### src/rtl/mod_arith_pipe_if.sv
// Handshake bundle for mod_arith_pipe: operand input channel, result output channel
// and status. The master side drives operands and consumes results.
interface mod_arith_pipe_if #(
  parameter int unsigned WIDTH = 12,
  parameter int unsigned TAG_W = 8,
  parameter int unsigned CNT_W = 32
);
  logic             in_valid;
  logic             in_ready;
  logic [1:0]       in_op;
  logic [WIDTH-1:0] in_a;
  logic [WIDTH-1:0] in_b;
  logic [TAG_W-1:0] in_tag;
  logic             out_valid;
  logic             out_ready;
  logic [WIDTH-1:0] out_res;
  logic [TAG_W-1:0] out_tag;
  logic             range_err;
  logic [CNT_W-1:0] op_count;

  modport master (
    output in_valid, in_op, in_a, in_b, in_tag, out_ready,
    input  in_ready, out_valid, out_res, out_tag, range_err, op_count
  );

  modport slave (
    input  in_valid, in_op, in_a, in_b, in_tag, out_ready,
    output in_ready, out_valid, out_res, out_tag, range_err, op_count
  );
endinterface

### src/rtl/mod_arith_pipe.sv
// Four-stage elastic modular MUL/ADD/SUB/PASS unit with Barrett reduction, sideband tag,
// sticky operand range error and a saturating completion counter.
module mod_arith_pipe #(
  parameter int unsigned WIDTH = 12,
  parameter int unsigned Q     = 3329,
  parameter int unsigned TAG_W = 8,
  parameter int unsigned CNT_W = 32
) (
  input logic               clk,
  input logic               rst,
  mod_arith_pipe_if.slave   bus
);
  localparam int unsigned      K     = 2 * WIDTH;
  localparam int unsigned      RW    = WIDTH + 2;
  localparam int unsigned      PW    = 2 * K + 1;
  localparam logic [63:0]      MFull = (64'd1 << K) / 64'(Q);
  localparam logic [K:0]       M     = MFull[K:0];
  localparam logic [WIDTH-1:0] QW    = WIDTH'(Q);

  typedef enum logic [1:0] {OpMul = 2'b00, OpAdd = 2'b01, OpSub = 2'b10, OpPass = 2'b11} op_e;

  logic             s0_v_q, s1_v_q, s2_v_q, s3_v_q;
  logic             s0_ld, s1_ld, s2_ld, s3_ld, in_fire;
  logic [1:0]       s0_op_q;
  logic [WIDTH-1:0] s0_a_q, s0_b_q;
  logic [TAG_W-1:0] s0_tag_q, s1_tag_q, s2_tag_q, s3_tag_q;
  logic [K-1:0]     s1_raw_q, raw_d;
  logic [RW-1:0]    s2_r_q, r_d, r1, r2;
  logic [WIDTH-1:0] s3_res_q;
  logic [PW-1:0]    prod, qq;
  logic [K:0]       qhat;
  logic             range_err_q, range_err_d, a_bad, b_bad;
  logic [CNT_W-1:0] op_count_q, op_count_d;
  logic             unused_prod_lo;

  // A stage loads when empty or when its occupant leaves this cycle, so bubbles collapse.
  always_comb begin
    s3_ld   = ~s3_v_q | bus.out_ready;
    s2_ld   = ~s2_v_q | s3_ld;
    s1_ld   = ~s1_v_q | s2_ld;
    s0_ld   = ~s0_v_q | s1_ld;
    in_fire = bus.in_valid & s0_ld;
  end

  always_comb begin
    raw_d = '0;
    unique case (op_e'(s0_op_q))
      OpMul:  raw_d = K'(s0_a_q) * K'(s0_b_q);
      OpAdd:  raw_d = K'(s0_a_q) + K'(s0_b_q);
      OpSub:  raw_d = K'(s0_a_q) + K'(QW) - K'(s0_b_q);
      OpPass: raw_d = K'(s0_a_q);
    endcase
  end

  // Barrett: qhat underestimates raw/Q by at most 2, so r lands in [0, 3Q).
  always_comb begin
    prod = PW'(s1_raw_q) * PW'(M);
    qhat = prod[PW-1:K];
    qq   = PW'(qhat) * PW'(QW);
    r_d  = RW'(s1_raw_q) - RW'(qq);
  end
  assign unused_prod_lo = ^prod[K-1:0];

  always_comb begin
    r1 = (s2_r_q >= RW'(QW)) ? s2_r_q - RW'(QW) : s2_r_q;
    r2 = (r1 >= RW'(QW)) ? r1 - RW'(QW) : r1;
  end

  always_comb begin
    a_bad       = bus.in_a >= QW;
    b_bad       = (bus.in_op != OpPass) && (bus.in_b >= QW);
    range_err_d = range_err_q | (in_fire & (a_bad | b_bad));
    op_count_d  = op_count_q;
    if (s3_v_q && bus.out_ready && !(&op_count_q)) begin
      op_count_d = op_count_q + 1'b1;
    end
  end

  always_ff @(posedge clk) begin
    if (!rst) begin
      s0_v_q      <= 1'b0;
      s1_v_q      <= 1'b0;
      s2_v_q      <= 1'b0;
      s3_v_q      <= 1'b0;
      s0_op_q     <= '0;
      s0_a_q      <= '0;
      s0_b_q      <= '0;
      s0_tag_q    <= '0;
      s1_raw_q    <= '0;
      s1_tag_q    <= '0;
      s2_r_q      <= '0;
      s2_tag_q    <= '0;
      s3_res_q    <= '0;
      s3_tag_q    <= '0;
      range_err_q <= 1'b0;
      op_count_q  <= '0;
    end else begin
      range_err_q <= range_err_d;
      op_count_q  <= op_count_d;
      if (s0_ld) s0_v_q <= bus.in_valid;
      if (s1_ld) s1_v_q <= s0_v_q;
      if (s2_ld) s2_v_q <= s1_v_q;
      if (s3_ld) s3_v_q <= s2_v_q;
      if (in_fire) begin
        s0_op_q  <= bus.in_op;
        s0_a_q   <= bus.in_a;
        s0_b_q   <= bus.in_b;
        s0_tag_q <= bus.in_tag;
      end
      if (s1_ld && s0_v_q) begin
        s1_raw_q <= raw_d;
        s1_tag_q <= s0_tag_q;
      end
      if (s2_ld && s1_v_q) begin
        s2_r_q   <= r_d;
        s2_tag_q <= s1_tag_q;
      end
      // Output registers only change on a load, keeping results stable under backpressure.
      if (s3_ld && s2_v_q) begin
        s3_res_q <= r2[WIDTH-1:0];
        s3_tag_q <= s2_tag_q;
      end
    end
  end

  assign bus.in_ready  = s0_ld;
  assign bus.out_valid = s3_v_q;
  assign bus.out_res   = s3_res_q;
  assign bus.out_tag   = s3_tag_q;
  assign bus.range_err = range_err_q;
  assign bus.op_count  = op_count_q;
endmodule

### src/flat_wrapper.sv
// flat-port wrapper written by rule: the top's interface ports become plain ports
module mod_arith_pipe_flat 
#(
  parameter int unsigned WIDTH = 12,
  parameter int unsigned Q     = 3329,
  parameter int unsigned TAG_W = 8,
  parameter int unsigned CNT_W = 32
)
  (clk, rst, bus_in_valid, bus_in_op, bus_in_a, bus_in_b, bus_in_tag, bus_out_ready, bus_in_ready, bus_out_valid, bus_out_res, bus_out_tag, bus_range_err, bus_op_count);
  mod_arith_pipe_if #(.WIDTH(WIDTH), .TAG_W(TAG_W), .CNT_W(CNT_W)) bus_i ();
  input logic clk;
  input logic rst;
  input wire logic [$bits(bus_i.in_valid)-1:0] bus_in_valid;
  input wire logic [$bits(bus_i.in_op)-1:0] bus_in_op;
  input wire logic [$bits(bus_i.in_a)-1:0] bus_in_a;
  input wire logic [$bits(bus_i.in_b)-1:0] bus_in_b;
  input wire logic [$bits(bus_i.in_tag)-1:0] bus_in_tag;
  input wire logic [$bits(bus_i.out_ready)-1:0] bus_out_ready;
  output wire logic [$bits(bus_i.in_ready)-1:0] bus_in_ready;
  output wire logic [$bits(bus_i.out_valid)-1:0] bus_out_valid;
  output wire logic [$bits(bus_i.out_res)-1:0] bus_out_res;
  output wire logic [$bits(bus_i.out_tag)-1:0] bus_out_tag;
  output wire logic [$bits(bus_i.range_err)-1:0] bus_range_err;
  output wire logic [$bits(bus_i.op_count)-1:0] bus_op_count;
  assign bus_i.in_valid = bus_in_valid;
  assign bus_i.in_op = bus_in_op;
  assign bus_i.in_a = bus_in_a;
  assign bus_i.in_b = bus_in_b;
  assign bus_i.in_tag = bus_in_tag;
  assign bus_i.out_ready = bus_out_ready;
  assign bus_in_ready = bus_i.in_ready;
  assign bus_out_valid = bus_i.out_valid;
  assign bus_out_res = bus_i.out_res;
  assign bus_out_tag = bus_i.out_tag;
  assign bus_range_err = bus_i.range_err;
  assign bus_op_count = bus_i.op_count;
  mod_arith_pipe #(.WIDTH(WIDTH), .Q(Q), .TAG_W(TAG_W), .CNT_W(CNT_W)) u_core (.clk(clk), .rst(rst), .bus(bus_i));
endmodule
### config.mk
export PLATFORM = ihp-sg13g2
export DESIGN_NAME = mod_arith_pipe_flat
export DESIGN_NICKNAME = d
export VERILOG_FILES = /design/src/rtl/mod_arith_pipe_if.sv /design/src/rtl/mod_arith_pipe.sv /design/src/flat_wrapper.sv
export SDC_FILE = /design/constraint.sdc
export NUM_CORES = 1
export LEC_CHECK = 0
export BUFFER_PORTS_ARGS = -buffer_cell sg13g2_buf_4
export CAP_MARGIN = 20
export CELL_PAD_IN_SITES_DETAIL_PLACEMENT = 1
export CELL_PAD_IN_SITES_GLOBAL_PLACEMENT = 2
export CORE_AREA = 30 30 389 392
export CTS_BUF_LIST = sg13g2_buf_8
export DETAILED_ROUTE_END_ITERATION = 10
export DIE_AREA = 0 0 419 422
export HOLD_SLACK_MARGIN = 0.12
export MAX_ROUTING_LAYER = Metal4
export PLACE_DENSITY_LB_ADDON = 0.1
export SYNTH_ARGS = -nofsm -noshare
export SYNTH_HDL_FRONTEND = slang
export SYNTH_SLANG_ARGS = --single-unit
export TNS_END_PERCENT = 50
### constraint.sdc
create_clock -name clk -period 5.3 [get_ports clk]
set_clock_uncertainty 0.1 [all_clocks]
set_input_delay 0.795 -clock clk [delete_from_list [all_inputs] [get_ports clk]]
set_output_delay 0.795 -clock clk [all_outputs]
set_load 0.02 [all_outputs]
==> run summary, run 1 <==
status: complete, but fails checks
failing checks: max-fanout violations
Logic pwr share: 59.0%
min-delay worst type: flip-flop to flip-flop
max-fanout violation count: 1
Psw: 2.76 mW
Synth Register Bits: 145
Fmax: 200 MHz
ANT cells: 0
DR vias: 26659
share of cells above drive strength 1: 6.56%
slowest CP cell: a21oi_1
vias in the first global route: 27420
GPL Wtd Cong: 0.617
sequential share of the synthesized area: 15.9%
Post-DRT Antenna Nets: 0
crit path launch type: flip-flop
Area contributors post-synth: dfrbpq_1 16%, xnor2_1 14%, nand2_1 8.3%
Warnings, synthesis: 1
maximum single-stage delay on the critical path: 280 ps
TritonCTS clock tree: built
Pleak: 4800 nW
DR pass1 iterations: 5
Tapcells: 0
final slew viol count: 0
fin worst setup slack: 299 ps
Setup crit start: u_core.s1_raw_q[6]
Nets: 4266
Area Overhead vs Synth: 8.20%
Inserted Clock Buffers: 49
post-DR wirelength/cell: 29.1 um
I/O pin cnt: 93
# rows: 95
Reg power frac: 24.4%
vias per cell: 6.29
Max Cap Violations: 0
DP HPWL: 103000 um
cell taking the most area after synthesis: dfrbpq_1
family with the most delay on the worst path: compound AO/OA/AOI/OAI gates
final hold viol count: 0
remaining global-route overflow: 0
switch share: 41.5%
XOR/XNOR Fraction of Synth Area: 19.6%
Placed Area: 46000 sq um
setup_tns: 0 ps
Distinct cells, synth: 37
crit-path max FO: 8
Int Pwr: 3.89 mW
clock latency on the worst-skew pair: 330 ps
worst setup path end: u_core.s2_r_q[8]
post-synthesis mux area share: 3.01%
Total Routed Length: 124000 um
CP Capture Type: flip-flop
reg2reg end: u_core.s2_r_q[8]
clock network fraction of total power: 16.6%
top cell type's share of synthesized area: 15.9%
pin count of the biggest net entering global routing: 17
drt drc: 0
final instance area: 48300 sq um
# setup viols final: 0
Post-Place Cells: 4076
CTS Buffer Depth: 3
clk sinks: 145
Post-Syn Instances: 3921
final worst path period need: 5000 ps
Critical path buffers and inverters: 8
Non-Filler Instances: 4241
Detailed Route Iter0 Violations: 1500
largest family of logic cells by synthesized area: simple AND/OR/NAND/NOR gates
die span in y: 422 um
CORE AREA: 129000 sq um
H-tree Lvls: 5
reg2reg path depth: 33
initial antenna violation count: 0
Total Power: 6.65 mW
initial core utilization: 34.6%
VDD IR-drop max: 0.0104 V
synthesized area: 44600 sq um
CP Depth: 33
Worst Hold Slack: 190 ps
final period utilization: 94.4%
Reg2Reg Setup Slack: 300 ps
first-pass GRT wire length: 189000 um
Slew headroom: 76.2%
Reg-to-Reg Start: u_core.s1_raw_q[6]
kind of critical path: flip-flop to flip-flop
Worst Tran Pin Value: 596 ps
arrival time of the worst setup path: 5110 ps
port bufs: 92
DP Worst Slack: 25.9 ps
syn_area_per_cell: 11.4 sq um
P per Cell Area: 138 nW/um^2
Finished Core Util: 37.5%
Top FF cell, synth: dfrbpq_1
Clk pin slew, worst setup/hold paths: 30 ps
Worst EP required: 5410 ps
GRT Total Usage: 12.2%
die footprint: 177000 sq um
share of synthesized cell area in and, or, nand and nor gates: 30.3%
# hold bufs at CTS: 0
CTS root buffer: buf_8
Die X: 419 um
post-synthesis compound-gate area fraction: 21.6%
[registers in the layout, summed over array words and instances, names as in the netlist, 12 cells and up]
register / flops
u_core.bus.op_count: 32
u_core.bus.out_res: 12
u_core.s0_a_q: 12
u_core.s0_b_q: 12
u_core.s1_raw_q: 24
u_core.s2_r_q: 14
[power groups by stage]
stage / logic, mW / clock network [mW] / registers (mW)
global placement: 3.64 / 0 / 1.63
CTS: 3.75 / 1.13 / 1.62
detailed placement: 3.71 / 0 / 1.64
floorplan: 3.06 / 0 / 1.59
finish: 3.92 / 1.10 / 1.62
global route: 4.34 / 1.19 / 1.63
[logic make-up (layout without fill, tap and decap cells)]
| kind of cell | after synthesis | count (layout) |
|---|---|---|
| other | 1 | 145 |
| flip-flops | 145 | 145 |
| AND/OR/NAND/NOR | 1606 | 1606 |
| XOR/XNOR | 601 | 601 |
| buffers and inverters | 541 | 717 |
| AO/OA/AOI/OAI | 953 | 953 |
| multiplexers | 74 | 74 |
[layer usage]
| layer | track usage, % | share of wire (%) | wire length (um) | up-vias |
|---|---|---|---|---|
| Metal1 | - | - | - | 13700 |
| Metal2 | 22.5 | 55 | 68000 | 12444 |
| Metal3 | 13.6 | 42 | 52300 | 515 |
| Metal4 | 0.149 | 2.7 | 3380 | 0 |
| Metal5 | - | 0 | 0 | - |
[layout by cell type (no fill, tap or decap), types with 100 or more instances in the layout]
master | synthesis | final
a221oi_1 | 102 | 102
inv_1 | 102 | 114
nor3_1 | 104 | 100
nand2_1 | 508 | 505
nor2_1 | 370 | 365
a21oi_1 | 315 | 309
and2_1 | 142 | 141
dfrbpq_1 | 145 | 137
buf_1 | 324 | 371
tiehi | 1 | 145
o21ai_1 | 376 | 376
xor2_1 | 172 | 172
xnor2_1 | 429 | 429
[repair_timing]
item	CTS	global route
setup buffers	6	95
gates resized for setup	0	59
pin swaps	4	67
endpoints found under the setup margin	1	8
[final cells by class]
type | instances | area (sq um)
fillers | 9982 | 80500
clock buffers | 49 | 1160
repair buffers | 548 | 4890
multi-input cells | 3234 | 33400
flip-flops and latches | 145 | 7120
inverters | 105 | 582
clock inverters | 15 | 81.6
tie cells | 145 | 1050
[synth_stat cells, types with 3 or more instances]
library cell	number
a21o_1	82
a21oi_1	315
a221oi_1	102
a22oi_1	75
and2_1	142
and3_1	30
and4_1	14
buf_1	324
buf_2	71
buf_4	32
buf_8	9
dfrbpq_1	145
inv_1	102
inv_2	3
mux2_1	74
nand2_1	508
nand2b_1	96
nand3_1	71
nand3b_1	18
nand4_1	39
nor2_1	370
nor2b_1	80
nor3_1	104
nor4_1	31
nor4_2	3
o21ai_1	376
or2_1	63
or3_1	24
or4_1	8
xnor2_1	429
xor2_1	172
[worst reg2reg max path: cells and delay by family, from the launching register on]
family,cells,stage delay (ps)
AOI/OAI and AO/OA,14,1920
buffers and inverters,8,1140
xor gates and xnor gates,2,310
muxes,2,320
DFF,1,270
and+or+nand+nor,7,840
[worst min path at each step]
stage	from	endpoint	slack (ps)	cells past startpoint
final	u_core.s0_tag_q[4]	u_core.s1_tag_q[4]	190	2
after global routing	u_core.s1_tag_q[6]	u_core.s2_tag_q[6]	210	2
after global placement	u_core.s1_tag_q[1]	u_core.s2_tag_q[1]	180	2
after floorplan	u_core.s0_tag_q[0]	u_core.s1_tag_q[0]	170	2
after detailed placement	u_core.s1_tag_q[0]	u_core.s2_tag_q[0]	190	2
after CTS	u_core.s0_tag_q[4]	u_core.s1_tag_q[4]	190	2
(Power assumes the default switching activity.)
==> inputs of run 2 (changes only) <==
--- a/config.mk
+++ b/config.mk
@@ -14,7 +14,6 @@
 export DETAILED_ROUTE_END_ITERATION = 10
 export DIE_AREA = 0 0 419 422
 export HOLD_SLACK_MARGIN = 0.12
-export MAX_ROUTING_LAYER = Metal4
 export PLACE_DENSITY_LB_ADDON = 0.1
 export SYNTH_ARGS = -nofsm -noshare
 export SYNTH_HDL_FRONTEND = slang
==> run summary, run 2 (synthesis gave the netlist of run 1 again) <==
status: complete, but fails checks (unchanged)
failing checks: max-fanout violations (unchanged)
final hold viol count: 0 (unchanged)
fin worst setup slack: 247 ps (was 299 ps)
setup_tns: 0 ps (unchanged)
# setup viols final: 0 (unchanged)
most frequent cells in the layout: 504 x nand2_1, 429 x xnor2_1, 386 x buf_1 (was 505 x nand2_1, 429 x xnor2_1, 376 x o21ai_1)
Area Overhead vs Synth: 8.46% (was 8.20%)
Reg-to-Reg Start: u_core.s1_raw_q[12] (was u_core.s1_raw_q[6])
VDD IR-drop max: 0.0102 V (was 0.0104 V)
vias per cell: 6.30 (was 6.29)
hold path start: u_core.s1_tag_q[0] (was u_core.s0_tag_q[4])
Detailed Route Iter0 Violations: 1415 (was 1500)
DP Worst Slack: 25.9 ps (unchanged)
Worst Tran Pin Value: 586 ps (was 596 ps)
FILL cells: 9986 (was 9982)
die span in y: 422 um (unchanged)
drt drc: 0 (unchanged)
kind of critical path: flip-flop to flip-flop (unchanged)
commonest non-fill, non-tap cell in the layout: nand2_1 (unchanged)
reg2reg end: u_core.s2_r_q[2] (was u_core.s2_r_q[8])
TritonCTS clock tree: built (unchanged)
port bufs: 92 (unchanged)
Nets: 4282 (was 4266)
final worst path period need: 5050 ps (was 5000 ps)
P per Cell Area: 140 nW/um^2 (was 138 nW/um^2)
initial core utilization: 34.6% (unchanged)
Reg2Reg Setup Slack: 250 ps (was 300 ps)
Inserted Clock Buffers: 49 (unchanged)
CTS root buffer: buf_8 (unchanged)
most frequent CP cell: buf_1
# rows: 95 (unchanged)
crit-path max FO: 8 (unchanged)
Worst Hold Path Cells: 2 (unchanged)
Die X: 419 um (unchanged)
CP Capture Type: flip-flop (unchanged)
maximum single-stage delay on the critical path: 260 ps (was 280 ps)
Pleak: 4790 nW (was 4800 nW)
min-delay worst type: flip-flop to flip-flop (unchanged)
slowest CP cell: dfrbpq_2 (was a21oi_1)
GPL Wtd Cong: 0.498 (was 0.617)
I/O pin cnt: 93 (unchanged)
final period utilization: 95.3% (was 94.4%)
reg2reg path depth: 43 (was 33)
crit path launch type: flip-flop (unchanged)
Worst EP required: 5410 ps (about the same)
clock latency on the worst-skew pair: 330 ps (about the same)
arrival time of the worst setup path: 5160 ps (was 5110 ps)
Total Routed Length: 124000 um (about the same)
post-DR wirelength/cell: 29.1 um (about the same)
DR pass1 iterations: 5 (unchanged)
vias in the first global route: 27268 (was 27420)
initial antenna violation count: 0 (unchanged)
Post-DRT Antenna Nets: 0 (unchanged)
pin count of the biggest net entering global routing: 17 (unchanged)
ANT cells: 0 (unchanged)
share of cells above drive strength 1: 6.58% (was 6.56%)
hold endpoint: u_core.s2_tag_q[0] (was u_core.s1_tag_q[4])
remaining global-route overflow: 0 (unchanged)
first-pass GRT wire length: 189000 um (about the same)
GRT Total Usage: 8.83% (was 12.2%)
Max Cap Violations: 0 (unchanged)
clk sinks: 145 (unchanged)
H-tree Lvls: 5 (unchanged)
Tapcells: 0 (unchanged)
Clk pin slew, worst setup/hold paths: 30 ps (about the same)
DR vias: 26804 (was 26659)
DP HPWL: 103000 um (unchanged)
Fmax: 198 MHz (was 200 MHz)
max reg flops: 32 (unchanged)
die footprint: 177000 sq um (unchanged)
CORE AREA: 129000 sq um (unchanged)
max-fanout violation count: 1 (unchanged)
final slew viol count: 0 (unchanged)
CTS Buffer Depth: 3 (unchanged)
Slew headroom: 76.6% (was 76.2%)
==> run 2: changes by cell type in the layout (fill, tap and decap cells not counted) <==
cell      previous run  this run
buf_1              371       386
buf_2               76        77
dfrbpq_1           137       136
dfrbpq_2             8         9
nand2_1            505       504
nand2_2              5         6
nor2_1             365       366
nor2_2               7         6
==> run 2: worst max-delay path: cells and delay by family, from the launching register on <==
family          cells  cell delay, ps
buf+inv            24            2010
simple gates        9             980
compound gates      7            1180
xor+xnor            3             430
flops               1             260
==> run 2: layer usage <==
layer | GRT usage [%] | wire length (um)
Metal4 | 0.149 | 3450
Metal5 | 0 | 0
Metal2 | 22.5 | 68100
Metal3 | 13.6 | 52400
==> run 2: per-stage QoR <==
step	area, sq um	std cells	total power, mW	hold WS [ps]	util, %
floorplan	45700	4065	4.65	173	-
global placement	46000	4076	5.27	185	35.7
detailed placement	46000	4076	5.34	189	35.7
CTS	47300	4146	6.50	190	36.7
global route	48400	4257	7.30	205	37.6
finish	48400	4257	6.78	191	37.6
==> run 2: final cells by class <==
class	instances	area, sq um	area share (%)
multi-input cells	3234	33400	69.0
flip-flops and latches	145	7120	14.7
repair buffers	564	5010	10.4
clock buffers	49	1160	2.39
tie cells	145	1050	2.17
inverters	105	582	1.20
clock inverters	15	81.6	0.169
==> run 2: timing repair <==
item,CTS,global route
setup endpoints to repair,1,8
pin swaps,4,69
resized for setup,0,61
setup buffers,6,111
hold buffers,0,0
==> run 2: worst max-delay path by stage <==
stage	from	end
2_1_floorplan	u_core.s1_raw_q[13]	u_core.s2_r_q[12]
3_3_place_gp	u_core.s1_raw_q[12]	u_core.s2_r_q[12]
3_5_place_dp	u_core.s1_raw_q[6]	u_core.s2_r_q[12]
4_1_cts	u_core.s1_raw_q[8]	u_core.s2_r_q[12]
5_1_grt	u_core.s1_raw_q[12]	u_core.s2_r_q[2]
6_report	u_core.s1_raw_q[12]	u_core.s2_r_q[2]
==> run 2: power by group <==
group	switching [mW]	total [mW]	internal (mW)
logic	2.35	4.05	1.70
registers	0.0566	1.62	1.57
clock network	0.413	1.10	0.685
==> inputs of run 3 (changes only) <==
--- a/config.mk
+++ b/config.mk
@@ -8,7 +8,7 @@
 export BUFFER_PORTS_ARGS = -buffer_cell sg13g2_buf_4
 export CAP_MARGIN = 20
 export CELL_PAD_IN_SITES_DETAIL_PLACEMENT = 1
-export CELL_PAD_IN_SITES_GLOBAL_PLACEMENT = 2
+export CELL_PAD_IN_SITES_GLOBAL_PLACEMENT = 1
 export CORE_AREA = 30 30 389 392
 export CTS_BUF_LIST = sg13g2_buf_8
 export DETAILED_ROUTE_END_ITERATION = 10
==> run summary, run 3 (synthesis gave the netlist of run 1 again) <==
Worst Hold Slack: 191 ps (about the same)
Worst EP required: 5400 ps (was 5410 ps)
slowest CP cell: a221oi_1 (was dfrbpq_2)
# setup viols final: 0 (unchanged)
Total Routed Length: 118000 um (was 124000 um)
Post-DRT Antenna Nets: 0 (unchanged)
P per Cell Area: 135 nW/um^2 (was 140 nW/um^2)
first-pass GRT wire length: 180000 um (was 189000 um)
final hold viol count: 0 (unchanged)
vias in the first global route: 26707 (was 27268)
switch share: 40.9% (was 41.6%)
initial core utilization: 34.6% (unchanged)
final worst path period need: 5220 ps (was 5050 ps)
status: complete, but fails checks (unchanged)
Reg-to-Reg Start: u_core.s1_raw_q[6] (was u_core.s1_raw_q[12])
Psw: 2.69 mW (was 2.82 mW)
share of cells above drive strength 1: 6.83% (was 6.58%)
clock latency on the worst-skew pair: 330 ps (about the same)
CP Capture Type: flip-flop (unchanged)
clock network fraction of total power: 16.3% (about the same)
initial antenna violation count: 0 (unchanged)
failing checks: max-fanout violations (unchanged)
Metal2 Routed Length: 67000 um (was 68100 um)
CORE AREA: 129000 sq um (unchanged)
Inserted Clock Buffers: 49 (unchanged)
Reg power frac: 24.6% (was 24.0%)
arrival time of the worst setup path: 5320 ps (was 5160 ps)
port bufs: 92 (unchanged)
crit path launch type: flip-flop (unchanged)
TritonCTS clock tree: built (unchanged)
vias per cell: 6.13 (was 6.30)
H-tree Lvls: 5 (unchanged)
Worst Hold Path Cells: 2 (unchanged)
CTS Buffer Depth: 3 (unchanged)
Setup crit start: u_core.s1_raw_q[6] (was u_core.s1_raw_q[12])
# rows: 95 (unchanged)
Tapcells: 0 (unchanged)
DR WL Metal4: 2050 um (was 3450 um)
DR pass1 iterations: 5 (unchanged)
min-delay worst type: flip-flop to flip-flop (unchanged)
most frequent cells in the layout: 505 x nand2_1, 429 x xnor2_1, 399 x buf_1 (was 504 x nand2_1, 429 x xnor2_1, 386 x buf_1)
Worst Tran Pin Value: 459 ps (was 586 ps)
most frequent CP cell: buf_1 (unchanged)
RSZ-0062 raised after global routing: yes
Die X: 419 um (unchanged)
kind of critical path: flip-flop to flip-flop (unchanged)
crit-path max FO: 8 (unchanged)
reg2reg path depth: 41 (was 43)
Max Cap Violations: 0 (unchanged)
Clk pin slew, worst setup/hold paths: 30 ps (about the same)
die span in y: 422 um (unchanged)
max reg flops: 32 (unchanged)
Slew headroom: 81.7% (was 76.6%)
Logic pwr share: 59.0% (was 59.8%)
FILL cells: 9982 (was 9986)
Fmax: 192 MHz (was 198 MHz)
Detailed Route Iter0 Violations: 1101 (was 1415)
I/O pin cnt: 93 (unchanged)
Area Overhead vs Synth: 9.00% (was 8.46%)
WL Metal3: 49400 um (was 52400 um)
drt drc: 0 (unchanged)
GPL Wtd Cong: 0.487 (was 0.498)
pin count of the biggest net entering global routing: 17 (unchanged)
DR vias: 26212 (was 26804)
hold path start: u_core.s1_tag_q[1] (was u_core.s1_tag_q[0])
CTS root buffer: buf_8 (unchanged)
post-DR wirelength/cell: 27.7 um (was 29.1 um)
remaining global-route overflow: 0 (unchanged)
die footprint: 177000 sq um (unchanged)
final period utilization: 98.5% (was 95.3%)
Finished Core Util: 37.8% (was 37.6%)
clk sinks: 145 (unchanged)
commonest non-fill, non-tap cell in the layout: nand2_1 (unchanged)
VDD IR-drop max: 0.00701 V (was 0.0102 V)
Multi-input gate area: 33400 sq um (about the same)
GRT Total Usage: 8.43% (was 8.83%)
max-fanout violation count: 1 (unchanged)
maximum single-stage delay on the critical path: 350 ps (was 260 ps)
Int Pwr: 3.89 mW (was 3.96 mW)
Pleak: 4790 nW (about the same)
Nets: 4299 (was 4282)
DP HPWL: 97600 um (was 103000 um)
final slew viol count: 0 (unchanged)
FF+latch area: 7130 sq um (was 7120 sq um)
ANT cells: 0 (unchanged)
[run 3: changes by cell type in the layout (fill, tap and decap cells not counted), moves of 3 or more]
cell	before	now
buf_1	386	399
buf_4	96	109
nor2_1	366	363
dfrbpq_1	136	133
buf_2	77	67
a21oi_1	309	306
nor2_2	6	9
dfrbpq_2	9	12
a21oi_2	8	11
[run 3: metal layers]
layer	track usage, %	vias up	part of all wire, %
Metal5	0	-	0.071
Metal4	0.0189	7	1.7
Metal3	12.9	330	42
Metal2	21.6	12122	57
Metal1	-	13753	-
[run 3: worst paths after layout]
kind / to / slack, ps
setup / recovery: u_core.s2_r_q[3] / 80
hold / removal: u_core.s2_tag_q[1] / 190
setup reg to reg: u_core.s2_r_q[3] / 80
hold reg to reg: u_core.s2_tag_q[1] / 190
[run 3: power by group through the flow]
stage	sequential, mW	clock, mW	combinational, mW
after floorplan	1.59	0	3.06
after global placement	1.63	0	3.64
after detailed placement	1.63	0	3.65
after CTS	1.62	1.10	3.68
after global routing	1.63	1.15	4.30
final	1.62	1.08	3.89
[run 3: critical path: cells and delay by family, from the launching register on]
kind            cells  cell delay [ps]
mux                 1              110
flops               1              230
simple gates        6              640
buf+inv            22             1920
xor+xnor            4              760
compound gates      8             1310
[run 3: per-stage QoR]
step / instances / setup TNS (ps) / cell area, sq um / power (mW) / setup WS [ps]
floorplan: 4065 / 0 / 45700 / 4.65 / 1030
global placement: 4072 / 0 / 45900 / 5.27 / 145
detailed placement: 4072 / -1.77 / 45900 / 5.28 / -1.77
CTS: 4136 / 0 / 47200 / 6.39 / 31.4
global route: 4274 / -298 / 48600 / 7.08 / -211
finish: 4274 / 0 / 48600 / 6.58 / 78.4
[run 3: area by class of cell]
type                            count  area share (%)
Clock inverter                     15           0.168
Tie cell                          145            2.16
Sequential cell                   145            14.7
Multi-Input combinational cell   3234            68.7
Clock buffer                       49            2.38
Timing Repair Buffer              581            10.7
Inverter                          105            1.20
[run 3: what timing repair did]
| action | 4_1_cts | 5_1_grt |
|---|---|---|
| pin swaps | 0 | 79 |
| hold buffers | 0 | 0 |
| gates resized for setup | 1 | 101 |
| setup buffers | 0 | 138 |
| setup endpoints to repair | 2 | 8 |
